===== config.mk =====
export PLATFORM = asap7
export DESIGN_NAME = registered_decoder_low
export DESIGN_NICKNAME = d
export VERILOG_FILES = /design/src/rtl/decoder_low_pkg.sv /design/src/rtl/onehot_low_enc.sv /design/src/rtl/registered_decoder_low.sv
export SDC_FILE = /design/constraint.sdc
export NUM_CORES = 1
export LEC_CHECK = 0
export ABC_AREA = 0
export BUFFER_PORTS_ARGS = -buffer_cell BUFx2_ASAP7_75t_R
export CORE_MARGIN = 3
export CORE_UTILIZATION = 51
export CORNER = TC
export CTS_BUF_LIST = BUFx16f_ASAP7_75t_R
export DETAILED_ROUTE_END_ITERATION = 10
export PLACE_DENSITY_LB_ADDON = 0.12
export SETUP_SLACK_MARGIN = 2.0
export SYNTH_ARGS = -nofsm -noshare
export SYNTH_HDL_FRONTEND = slang
export SYNTH_SLANG_ARGS = --single-unit

===== constraint.sdc =====
# times in ps, capacitances in fF
create_clock -name clk -period 230 [get_ports clk]
set_input_delay 57.5 -clock clk [delete_from_list [all_inputs] [get_ports clk]]
set_output_delay 57.5 -clock clk [all_outputs]
set_load 3 [all_outputs]

===== src/rtl/decoder_low_pkg.sv =====
// ---------------------------------------------------------------------------
// Module  : decoder_low_pkg
// Brief   : Shared FSM state encoding and parameter range limits for the
//           registered active-low decoder.
// Revision: 1.0 - initial release
// ---------------------------------------------------------------------------
`default_nettype none

package decoder_low_pkg;

  typedef enum logic [1:0] {
    IDLE  = 2'd0,
    DEAD  = 2'd1,
    DRIVE = 2'd2
  } state_t;

  localparam int c_dead_cyc_min = 0;
  localparam int c_dead_cyc_max = 15;
  localparam int c_scan_div_min = 1;
  localparam int c_scan_div_max = 255;

  function automatic int clamp(input int val, input int lo, input int hi);
    if (val < lo) return lo;
    if (val > hi) return hi;
    return val;
  endfunction

endpackage

`default_nettype wire


===== src/rtl/onehot_low_enc.sv =====
// ---------------------------------------------------------------------------
// Module  : onehot_low_enc
// Brief   : Combinational index to active-low one-hot encoder; all-high when
//           en is low.
// Revision: 1.0 - initial release
// ---------------------------------------------------------------------------
`default_nettype none

module onehot_low_enc #(
  parameter int SEL_W = 2
) (
  input  logic                    en,
  input  logic [SEL_W-1:0]        idx,
  output logic [(2**SEL_W)-1:0]   code_n
);

  always_comb begin
    code_n = '1;
    if (en) begin
      code_n[idx] = 1'b0;
    end
  end

endmodule

`default_nettype wire


===== src/rtl/registered_decoder_low.sv =====
// ---------------------------------------------------------------------------
// Module  : registered_decoder_low
// Brief   : Registered active-low decoder with break-before-make dead time.
//           Optional auto-scan enabled by defining DECODER_LOW_SCAN_EN.
// Revision: 1.0 - initial release
// ---------------------------------------------------------------------------
`default_nettype none

module registered_decoder_low
  import decoder_low_pkg::*;
#(
  parameter int SEL_W    = 2,
  parameter int DEAD_CYC = 1,
  parameter int SCAN_DIV = 4
) (
  input  logic                  clk,
  input  logic                  rst_n,
  input  logic                  en,
  input  logic                  load,
  input  logic [SEL_W-1:0]      sel,
  input  logic                  scan,
  output logic [(2**SEL_W)-1:0] d_n,
  output logic [SEL_W-1:0]      active_idx,
  output logic                  busy
);

  localparam int         c_dead_cyc  = clamp(DEAD_CYC, c_dead_cyc_min, c_dead_cyc_max);
  localparam int         c_scan_div  = clamp(SCAN_DIV, c_scan_div_min, c_scan_div_max);
  localparam logic [3:0] c_dead_load = (c_dead_cyc == 0) ? 4'd0 : 4'(c_dead_cyc - 1);

  state_t                  r_state;
  logic [SEL_W-1:0]        r_cur;
  logic [SEL_W-1:0]        r_pend;
  logic [3:0]              r_dead_cnt;
  logic                    w_step;
  logic [SEL_W-1:0]        w_step_idx;
  logic                    w_drive_en;
  logic [(2**SEL_W)-1:0]   w_code_n;

  assign w_step_idx = r_cur + SEL_W'(1);

`ifdef DECODER_LOW_SCAN_EN
  logic [7:0] r_scan_div;

  assign w_step = (r_state == DRIVE) && scan && (r_scan_div == 8'(c_scan_div - 1));

  // Divider only runs while a code is held under scan; any load restarts it.
  always_ff @(posedge clk or negedge rst_n) begin
    if (!rst_n) begin
      r_scan_div <= 8'd0;
    end else if (!en || (r_state != DRIVE) || !scan || load || w_step) begin
      r_scan_div <= 8'd0;
    end else begin
      r_scan_div <= r_scan_div + 8'd1;
    end
  end
`else
  logic w_unused_scan;

  assign w_unused_scan = scan;
  assign w_step        = 1'b0;
`endif

  always_ff @(posedge clk or negedge rst_n) begin
    if (!rst_n) begin
      r_state    <= IDLE;
      r_cur      <= '0;
      r_pend     <= '0;
      r_dead_cnt <= 4'd0;
    end else if (!en) begin
      r_state    <= IDLE;
      r_cur      <= '0;
      r_pend     <= '0;
      r_dead_cnt <= 4'd0;
    end else begin
      case (r_state)
        IDLE: begin
          if (load) begin
            r_pend     <= sel;
            r_dead_cnt <= c_dead_load;
            if (c_dead_cyc == 0) begin
              r_cur   <= sel;
              r_state <= DRIVE;
            end else begin
              r_state <= DEAD;
            end
          end
        end
        DEAD: begin
          if (load) begin
            r_pend     <= sel;
            r_dead_cnt <= c_dead_load;
          end else if (r_dead_cnt == 4'd0) begin
            r_cur   <= r_pend;
            r_state <= DRIVE;
          end else begin
            r_dead_cnt <= r_dead_cnt - 4'd1;
          end
        end
        DRIVE: begin
          // A load always wins over a coincident scan step.
          if ((load && (sel != r_cur)) || (!load && w_step)) begin
            r_pend     <= load ? sel : w_step_idx;
            r_dead_cnt <= c_dead_load;
            if (c_dead_cyc == 0) begin
              r_cur <= load ? sel : w_step_idx;
            end else begin
              r_state <= DEAD;
            end
          end
        end
        default: begin
          r_state <= IDLE;
        end
      endcase
    end
  end

  // en gates the encoder so dropping en releases the output at the next edge.
  assign w_drive_en = en && (r_state == DRIVE);

  onehot_low_enc #(
    .SEL_W (SEL_W)
  ) u_enc (
    .en     (w_drive_en),
    .idx    (r_cur),
    .code_n (w_code_n)
  );

  always_ff @(posedge clk or negedge rst_n) begin
    if (!rst_n) begin
      d_n        <= '1;
      active_idx <= '0;
      busy       <= 1'b0;
    end else begin
      d_n        <= w_code_n;
      active_idx <= w_drive_en ? r_cur : '0;
      busy       <= en && (r_state == DEAD);
    end
  end

endmodule

`default_nettype wire

==> results_dict.tcl, run 1 <==
set metrics [dict create \
    status "complete, no violations" \
    die_w_um 11.3 \
    cellLeakagePower_nw 13.3 \
    yosys_register_bits 17 \
    yosys_warnings 1 \
    fmax_ghz 4.52 \
    worst_pin_slew_ps 80.8 \
    hpwl_um 197 \
    hold_viol_final 0 \
    critical_path_required_ps 247 \
    timing.rr.start "r_dead_cnt[0]" \
    dieArea_um2 127 \
    clock_sinks 17 \
    power.total_mw 0.242 \
    first_global_vias 923 \
    syn_inst 96 \
    rows 18 \
    core_um2 25.2 \
    wire_per_inst_um 1.46 \
    syn_to_final_growth_pct 28.7 \
    cts_buffer_depth 2 \
    power_density_nw_per_um2 13400 \
    r2r_end "r_dead_cnt[0]" \
    r2r_slack_ps 9 \
    comb_power_share_pct 19.5 \
    clk_latency_ps 36 \
    grt_max_degree 18 \
    grt.total_usage_pct 2.53 \
    die_h_um 11.3 \
    p_clk_share_pct 51.8 \
    cp_cell_sequence "NAND3x2, OR4x2, AO221x2, OAI22x1" \
    switching_share_pct 26.5 \
    power.switching_mw 0.0641 \
    yosysSeqAreaShare_pct 45.8 \
    routed-via-count 942 \
    post-cts-setup-buffer-count 0 \
    final_area_um2 18.1 \
    drv_cap 0 \
    fin_ws_ps 8.84 \
    portBuffers 12 \
    placed_area_um2 17.0 \
    worstRegToRegCells 4 \
    path_clk_slew_ps 10 \
    root_buffer "BUFx16f" \
    synth_ff_type "DFFASRHQNx1" \
    cp_max_fo 5 \
    gp_congestion 0.496 \
    n_antenna_cell 0 \
    drc 0 \
    final_antenna_net_count 0 \
    end_kind "register" \
    start_util_pct 55.8 \
    grt_pass1_wl_um 412 \
    rsz0062_at_grt "no" \
    setup_viol 0 \
    numCtsBuffers 3 \
    first_pass_iters 2 \
    p_seq_share_pct 28.7 \
    cts_tree "done" \
    avgSynthCellArea_um2 0.147 \
    postCtsResizedCells 0 \
    drive_gt1_share_pct 32.1 \
    drtIter0Drc 51 \
    tns_ps 0 \
    fin_crit_sh_pct 96.2 \
    io_pins 14 \
    worstSetupStartpointType "register" \
    pre_cts_slack_ps 5.70 \
    path_class "reg -> reg" \
    n_fill_cell 119 \
    intPower_mw 0.178 \
    drt_wl_total_um 248 \
    slew_viol_final 0 \
    max_stage_delay_ps 70 \
    skew_ps 1.68 \
    fin_crit_ps 221 \
    via_per_inst 5.54 \
    synthArstFlopShare_pct 100 \
    hold_buffers 0 \
    hold_path_class "in -> async" \
    htree_levels 1 \
    cp_slowest_cell "DFFASRHQNx1" \
    synth.distinct_cells 28 \
    synth_area_um2 14.1 \
    nets 142 \
    grt_overflow 0 \
    cp_data_arrival_time_ps 238 \
    relSlewSlack_pct 74.8 \
    vdd_drop_max_v 0.00756 \
]
synthesized netlist by cell type (2+ instances only):
master	n	share of area, %
AND2x2	3	1.9
AND3x1	2	1.2
AND4x1	2	1.5
AO21x1	5	3.1
AOI211x1	2	2.5
AOI21x1	2	1.7
BUFx2	2	1.0
BUFx4f	3	2.5
BUFx6f	2	2.1
DFFASRHQNx1	17	46
INVx1	19	5.9
NAND2x1	6	3.7
NOR2x1	4	2.5
OA211x2	4	3.3
OA21x2	3	2.2
OR3x1	7	4.4
XNOR2x1	2	2.5
per-layer routing:
metal	track usage, %	wire (µm)	up-vias
M1	-	-	371
M2	5.54	93	500
M3	4.28	109	63
M4	1.56	37	8
M5	1.13	8	0
M6	0	0	0
M7	0	0	-
power groups by stage:
stage / logic, mW / registers (mW) / clock network [mW]
floorplan: 0.0370 / 0.0694 / 0
global placement: 0.0454 / 0.0706 / 0
detailed placement: 0.0457 / 0.0707 / 0
CTS: 0.0460 / 0.0698 / 0.126
global route: 0.0498 / 0.0699 / 0.130
finish: 0.0472 / 0.0696 / 0.126
metrics by stage:
step / std cells / utilization (%) / hold WS (ps)
2_1_floorplan: 112 / - / 30.8
3_3_place_gp: 165 / 67.5 / 56.7
3_5_place_dp: 165 / 67.5 / 56.1
4_1_cts: 169 / 71.5 / 32.1
5_1_grt: 170 / 71.9 / 33.0
6_report: 170 / 71.9 / 31.3
cells in the final DEF (no fill, tap or decap), types with 2 or more instances in the layout:
| master | n |
|---|---|
| TIEHIx1 | 17 |
| BUFx16f | 3 |
| BUFx3 | 12 |
| DFFASRHQNx1 | 17 |
| AOI21x1 | 2 |
| NOR2x1 | 4 |
| OA211x2 | 4 |
| NAND2x1 | 6 |
| INVx1 | 20 |
| OA21x2 | 3 |
| AND2x2 | 3 |
| AND4x1 | 2 |
| AOI211x1 | 2 |
| XNOR2x1 | 2 |
| AO21x1 | 5 |
| OR3x1 | 7 |
| AND3x1 | 2 |
| BUFx2 | 12 |
cell type report:
| class | instances | area (µm²) | area share, % |
|---|---|---|---|
| Clock inverter | 1 | 0.0437 | 0.242 |
| Tie cell | 17 | 0.744 | 4.11 |
| Timing Repair Buffer | 25 | 2.07 | 11.4 |
| Tap cell | 36 | 1.05 | 5.80 |
| Clock buffer | 3 | 0.962 | 5.31 |
| Multi-Input combinational cell | 52 | 5.96 | 32.9 |
| Sequential cell | 17 | 6.44 | 35.6 |
| Inverter | 19 | 0.831 | 4.59 |
kinds of logic after synthesis:
logic type	Yosys count	share of synthesized area [%]
AO/OA/AOI/OAI	21	19.1
AND/OR/NAND/NOR	28	19.7
XOR/XNOR	3	3.63
buffers and inverters	26	11.5
other	1	0.311
flip-flops	17	45.8
critical path, delay by kind of cell, from the launching register on:
kind	cells	cell delay, ps
AO/OA/AOI/OAI	2	58
AND/OR/NAND/NOR	2	73
flip-flops	1	70
state kept, by name (all words and copies together) (netlist names):
signal,cells
busy,1
r_dead_cnt,4
r_pend,2
d_n,4
active_idx,2
r_state,2
r_cur,2
worst max path at each step:
stage          cells after the start          start       endpoint
2_1_floorplan                      5  r_dead_cnt[0]  r_dead_cnt[0]
3_5_place_dp                       4  r_dead_cnt[0]  r_dead_cnt[0]
3_3_place_gp                       4  r_dead_cnt[0]  r_dead_cnt[0]
6_report                           4  r_dead_cnt[0]  r_dead_cnt[0]
5_1_grt                            4  r_dead_cnt[1]  r_dead_cnt[0]
4_1_cts                            4     r_state[0]  r_dead_cnt[2]
(Power assumes the default switching activity.)
==> run 2: changes to the inputs <==
Settings changed: CORE_ASPECT_RATIO from default to 0.5, CORE_UTILIZATION 51 to 25.
==> run 2 against run 1 <==
  * Clock skew fell by 0.32 ps
  * Sequential power about the same
  * Maximum frequency increased by 0.33%
  * Non-clock buffer count increased by 2
  * Combinational power about the same
  * Routed wire length grew 12%
  * Flip-flop and latch count unchanged
  * Sequential share of layout area fell by 0.28 points
  * Worst setup slack improved by 0.72 ps
  * Core utilization down 36 points
  * Final area is 0.81% higher
  * Critical endpoint is now r_cur[0]
  * Largest power group unchanged
==> results_dict.tcl, run 2 (same netlist as run 1, synthesis figures left out) <==
set metrics [dict create \
    status "complete, no violations" \
    htree_levels 1 \
    mostFrequentLayoutCell "INVx1" \
    timing.rr.start "r_dead_cnt[0]" \
    start_util_pct 27.4 \
    drt_wl_total_um 277 \
    p_seq_share_pct 28.4 \
    cp_cell_sequence "NAND3x2, OR5x1, NAND2x1, OA211x2" \
    skew_ps 1.36 \
    slew_viol_final 0 \
    clock_sinks 17 \
    power.total_mw 0.244 \
    via_per_inst 5.38 \
    power.switching_mw 0.0660 \
    max_stage_delay_ps 69 \
    cts_tree "done" \
    clk_latency_ps 36 \
    hold_path_class "in -> async" \
    path_clk_slew_ps 10 \
    io_pins 14 \
    die_w_um 16.6 \
    cp_data_arrival_time_ps 238 \
    final_antenna_net_count 0 \
    syn_to_final_growth_pct 29.7 \
    cellLeakagePower_nw 13.6 \
    top_regs "d_n: 4 flops, r_dead_cnt: 4 flops" \
    switching_share_pct 27.0 \
    grt_overflow 0 \
    fin_ws_ps 9.56 \
    drtIter0Drc 35 \
    hold_buffers 0 \
    end_kind "register" \
    wl_m3_um 131 \
    drc 0 \
    comb_power_share_pct 19.3 \
    relSlewSlack_pct 74.7 \
    grt_pass1_wl_um 439 \
    worst-path-buf-inv 0 \
    gp_congestion 0.499 \
    drv_cap 0 \
    hpwl_um 223 \
    path_class "reg -> reg" \
    tns_ps 0 \
    vdd_drop_max_v 0.00550 \
    layout.cells.non_filler 172 \
    m2_length_um 120 \
    grt_max_degree 18 \
    setup_viol 0 \
    crit_family "simple AND/OR/NAND/NOR gates" \
    worstSetupStartpointType "register" \
    rsz0062_at_grt "no" \
    n_antenna_cell 0 \
    fin_crit_sh_pct 95.8 \
    power_density_nw_per_um2 13400 \
    r2r_slack_ps 10 \
    die_h_um 11.3 \
    core_um2 51.4 \
    cp_max_fo 5 \
    fin_crit_ps 220 \
    root_buffer "BUFx16f" \
    numCtsBuffers 3 \
    cp_slowest_cell "DFFASRHQNx1" \
    grt.total_usage_pct 1.85 \
    intPower_mw 0.179 \
    drive_gt1_share_pct 34.6 \
    postCtsResizedCells 0 \
    portBuffers 12 \
    first_pass_iters 3 \
    worstRegToRegCells 4 \
    critical_path_required_ps 248 \
    rows 18 \
    p_clk_share_pct 52.3 \
    routed-via-count 925 \
    r2r_end "r_cur[0]" \
    wire_per_inst_um 1.61 \
    worst_pin_slew_ps 81.0 \
    pre_cts_slack_ps 3.69 \
    nets 144 \
    hold_viol_final 0 \
    wl_m4_um 8 \
    dp_cells 168 \
    post-cts-setup-buffer-count 0 \
    fmax_ghz 4.54 \
    final_cell_mix "INVx1 (19), DFFASRHQNx1 (17), TIEHIx1 (17)" \
    dieArea_um2 188 \
    cts_buffer_depth 2 \
    first_global_vias 846 \
]
==> run 2: cell count changes in the layout (fill, tap and decap cells not counted), sizes merged <==
cell  previous run  this run
BUF             28        30
==> run 2: stage by stage <==
step / hold slack, ps / util, % / cell area (µm²)
global route: 33.3 / 35.5 / 18.3
global placement: 56.2 / 33.5 / 17.2
detailed placement: 55.6 / 33.5 / 17.2
floorplan: 30.8 / - / 14.8
finish: 32.1 / 35.5 / 18.3
CTS: 33.0 / 35.5 / 18.2
==> run 2: worst max-delay path by stage <==
stage                  start  slack, ps  cells past startpoint             to
2_1_floorplan  r_dead_cnt[0]          4                      5  r_dead_cnt[0]
4_1_cts           r_state[0]          8                      5  r_dead_cnt[1]
6_report       r_dead_cnt[0]         10                      4       r_cur[0]
3_3_place_gp   r_dead_cnt[1]          5                      4  r_dead_cnt[0]
3_5_place_dp   r_dead_cnt[0]          4                      4  r_dead_cnt[3]
5_1_grt        r_dead_cnt[0]          3                      4       r_cur[1]
==> run 2: final cells by class <==
type | instances | area (µm²)
multi-input combinational | 52 | 5.98
tap | 36 | 1.05
clock buffer | 3 | 0.962
inverter | 19 | 0.831
timing repair buffer | 27 | 2.19
sequential | 17 | 6.44
fill | 251 | 33.2
tie | 17 | 0.744
clock inverter | 1 | 0.0583
==> run 2: power groups by stage <==
stage / sequential [mW] / combinational, mW / clock, mW
3_3_place_gp: 0.0706 / 0.0475 / 0
6_report: 0.0695 / 0.0471 / 0.128
2_1_floorplan: 0.0694 / 0.0370 / 0
4_1_cts: 0.0696 / 0.0476 / 0.130
5_1_grt: 0.0698 / 0.0498 / 0.132
3_5_place_dp: 0.0705 / 0.0474 / 0
==> run 2: routing by layer <==
| metal | part of all wire, % | global-route usage (%) |
|---|---|---|
| M2 | 43 | 4.00 |
| M3 | 47 | 3.52 |
| M4 | 2.9 | 0.490 |
| M5 | 6.5 | 1.01 |
| M6 | 0 | 0 |
| M7 | 0 | 0 |
==> run 3: changes to the inputs <==
Settings changed: CORE_ASPECT_RATIO 0.5 to 1.1, SETUP_SLACK_MARGIN 2.0 to 20.0, SYNTH_HIERARCHICAL from default to 1, SYNTH_MINIMUM_KEEP_SIZE from default to 0.
==> run 3 against run 2 <==
  * Hold slack lost 0.35 ps
  * Combinational power shrank 40%
  * Worst setup slack better by 4.5 ps
  * Die area is 6.2% lower
  * Maximum frequency is 2.1% higher
  * Sequential power shrank 11%
  * Final cell count increased by 16%
  * Final area rose by 3.4%
==> results_dict.tcl, run 3 <==
set metrics [dict create \
    status "complete, no violations" \
    worstSetupStartpointType "register" \
    first_global_vias 875 \
    synth_most_common_cell "INVx1" \
    postCtsResizedCells 0 \
    grt_overflow 0 \
    start_util_pct 26.4 \
    worst_pin_slew_ps 84.5 \
    n_antenna_cell 0 \
    synth_area_um2 13.2 \
    clk_latency_ps 36 \
    cp_data_arrival_time_ps 245 \
    final_antenna_net_count 0 \
    vdd_drop_max_v 0.00300 \
    cts_buffer_depth 2 \
    end_kind "register" \
    gp_congestion 0.490 \
    cts_tree "done" \
    portBuffers 12 \
    grt.total_usage_pct 1.89 \
    top_regs "d_n: 4 flops, r_dead_cnt: 4 flops" \
    hold-worst-slack_ps 31.8 \
    synthTopCellsByCount "INVx1 (22), DFFASRHQNx1 (17), AO21x1 (7)" \
    drv_cap 0 \
    setup_viol 0 \
    yosysTopAreaCell "DFFASRHQNx1" \
    fin_crit_ps 216 \
    root_buffer "BUFx16f" \
    syn_to_final_growth_pct 42.9 \
    slew_viol_final 0 \
    yosys_warnings 33 \
    drtIter0Drc 16 \
    io_pins 14 \
    drc 0 \
    fmax_ghz 4.63 \
    yosys_register_bits 17 \
    cellLeakagePower_nw 15.3 \
    power_density_nw_per_um2 11400 \
    die_w_um 12.9 \
    syn_inst 96 \
    synthArstFlopShare_pct 100 \
    wire_per_inst_um 1.29 \
    yosysTopAreaCellShare_pct 48.8 \
    dieArea_um2 176 \
    yosysSeqAreaShare_pct 48.8 \
    hold_path_class "in -> async" \
    die_h_um 13.6 \
    path_clk_slew_ps 9 \
    synth_ff_type "DFFASRHQNx1" \
    cp-startpoint "r_state[1]" \
    tns_ps 0 \
    rsz0062_at_grt "yes" \
    path_class "reg -> reg" \
    timing.rr.start "r_state[1]" \
    first_pass_iters 2 \
    synth.distinct_cells 23 \
    drt_wl_total_um 258 \
    avgSynthCellArea_um2 0.138 \
    synth_area_leaders "DFFASRHQNx1 (49%), INVx1 (7.3%), AO21x1 (4.6%)" \
    numCtsBuffers 3 \
    fin_crit_sh_pct 93.9 \
    final_cell_mix "INVx1 (23), BUFx3 (19), DFFASRHQNx1 (17), TIEHIx1 (17), BUFx2 (12)" \
    core_um2 50.0 \
    nets 154 \
    clock_sinks 17 \
    drive_gt1_share_pct 37.7 \
    hpwl_um 207 \
    relSlewSlack_pct 73.6 \
    via_per_inst 4.52 \
    power.total_mw 0.215 \
    htree_levels 1 \
    grt_pass1_wl_um 410 \
    grt_max_degree 18 \
    mostFrequentLayoutCell "INVx1" \
    routed-via-count 903 \
    fin_util_pct 37.8 \
    skew_ps 1.62 \
    hold_buffers 0 \
    hold_viol_final 0 \
    critical_path_required_ps 259 \
    rows 27 \
    cp_max_fo 4 \
]
## run 3: cell count changes after synthesis, moves of 2 or more
cell / change
NAND2x1: -5
BUFx2: -2
AND3x1: +2
INVx2: +2
AO21x1: +2
BUFx4f: -3
OAI21x1: +4
OA21x2: +2
INVx1: +3
AO21x2: +2
OR2x2: +4
AOI211x1: -2
## run 3: layer usage
| metal | GRT usage, % | routed length, µm | part of all wire (%) | up-vias |
|---|---|---|---|---|
| M5 | 1.16 | 12 | 4.7 | 2 |
| M7 | 0 | 0 | 0 | - |
| M2 | 4.17 | 109 | 42 | 486 |
| M1 | - | - | - | 385 |
| M6 | 0 | 0 | 0 | 0 |
| M4 | 0.771 | 23 | 8.9 | 7 |
| M3 | 3.17 | 112 | 43 | 23 |
## run 3: worst paths after layout
check,depth (start not counted),endpoint,slack [ps]
max in group asynchronous,1,d_n[0],152
worst min-delay path,1,r_dead_cnt[2],32
worst min register to register,1,r_cur[0],57
worst max-delay path,5,r_pend[1],14
min in group clk,1,r_cur[0],57
worst max register to register,5,r_pend[1],14
## run 3: per-stage QoR
step           std cells  cell area, µm²  worst slack (ps)
4_1_cts              195            18.4              14.9
6_report             200            18.9              14.1
3_5_place_dp         187            17.1              11.6
3_3_place_gp         187            17.1              9.27
5_1_grt              200            18.9              11.1
2_1_floorplan        112            13.9              9.08
## run 3: worst max-delay path: stages, from the launching register on
cell and delay [ps]:
DFFASRHQNx1 73, BUFx3 31, OA21x2 24, AO21x1 21, OA211x2 35, AO21x2 26
## run 3: cell type report
cell class	instances	area, µm²
tie	17	0.744
inverter	24	1.08
timing repair buffer	32	2.68
clock buffer	3	0.962
sequential	17	6.44
multi-input combinational	52	5.35
fill	263	31.1
clock inverter	1	0.0437
tap	54	1.57
## run 3: cells by family (layout without fill, tap and decap cells)
kind of cell	count (synthesis)	after routing	synth area share [%]
XOR/XNOR	3	3	3.86
AO/OA/AOI/OAI	25	25	20.5
AND/OR/NAND/NOR	24	24	16.1
other	1	17	0.331
buffers and inverters	26	60	10.4
flip-flops	17	17	48.8
## run 3: repair_timing
action,4_1_cts,5_1_grt
setup buffers,4,5
pin swaps,7,2
endpoints found under the setup margin,8,9
## run 3: power breakdown
group / switching, mW / internal, mW
Sequential: 0.00182 / 0.0599
Combinational: 0.0143 / 0.0138
Clock: 0.0345 / 0.0909
Total: 0.0507 / 0.165
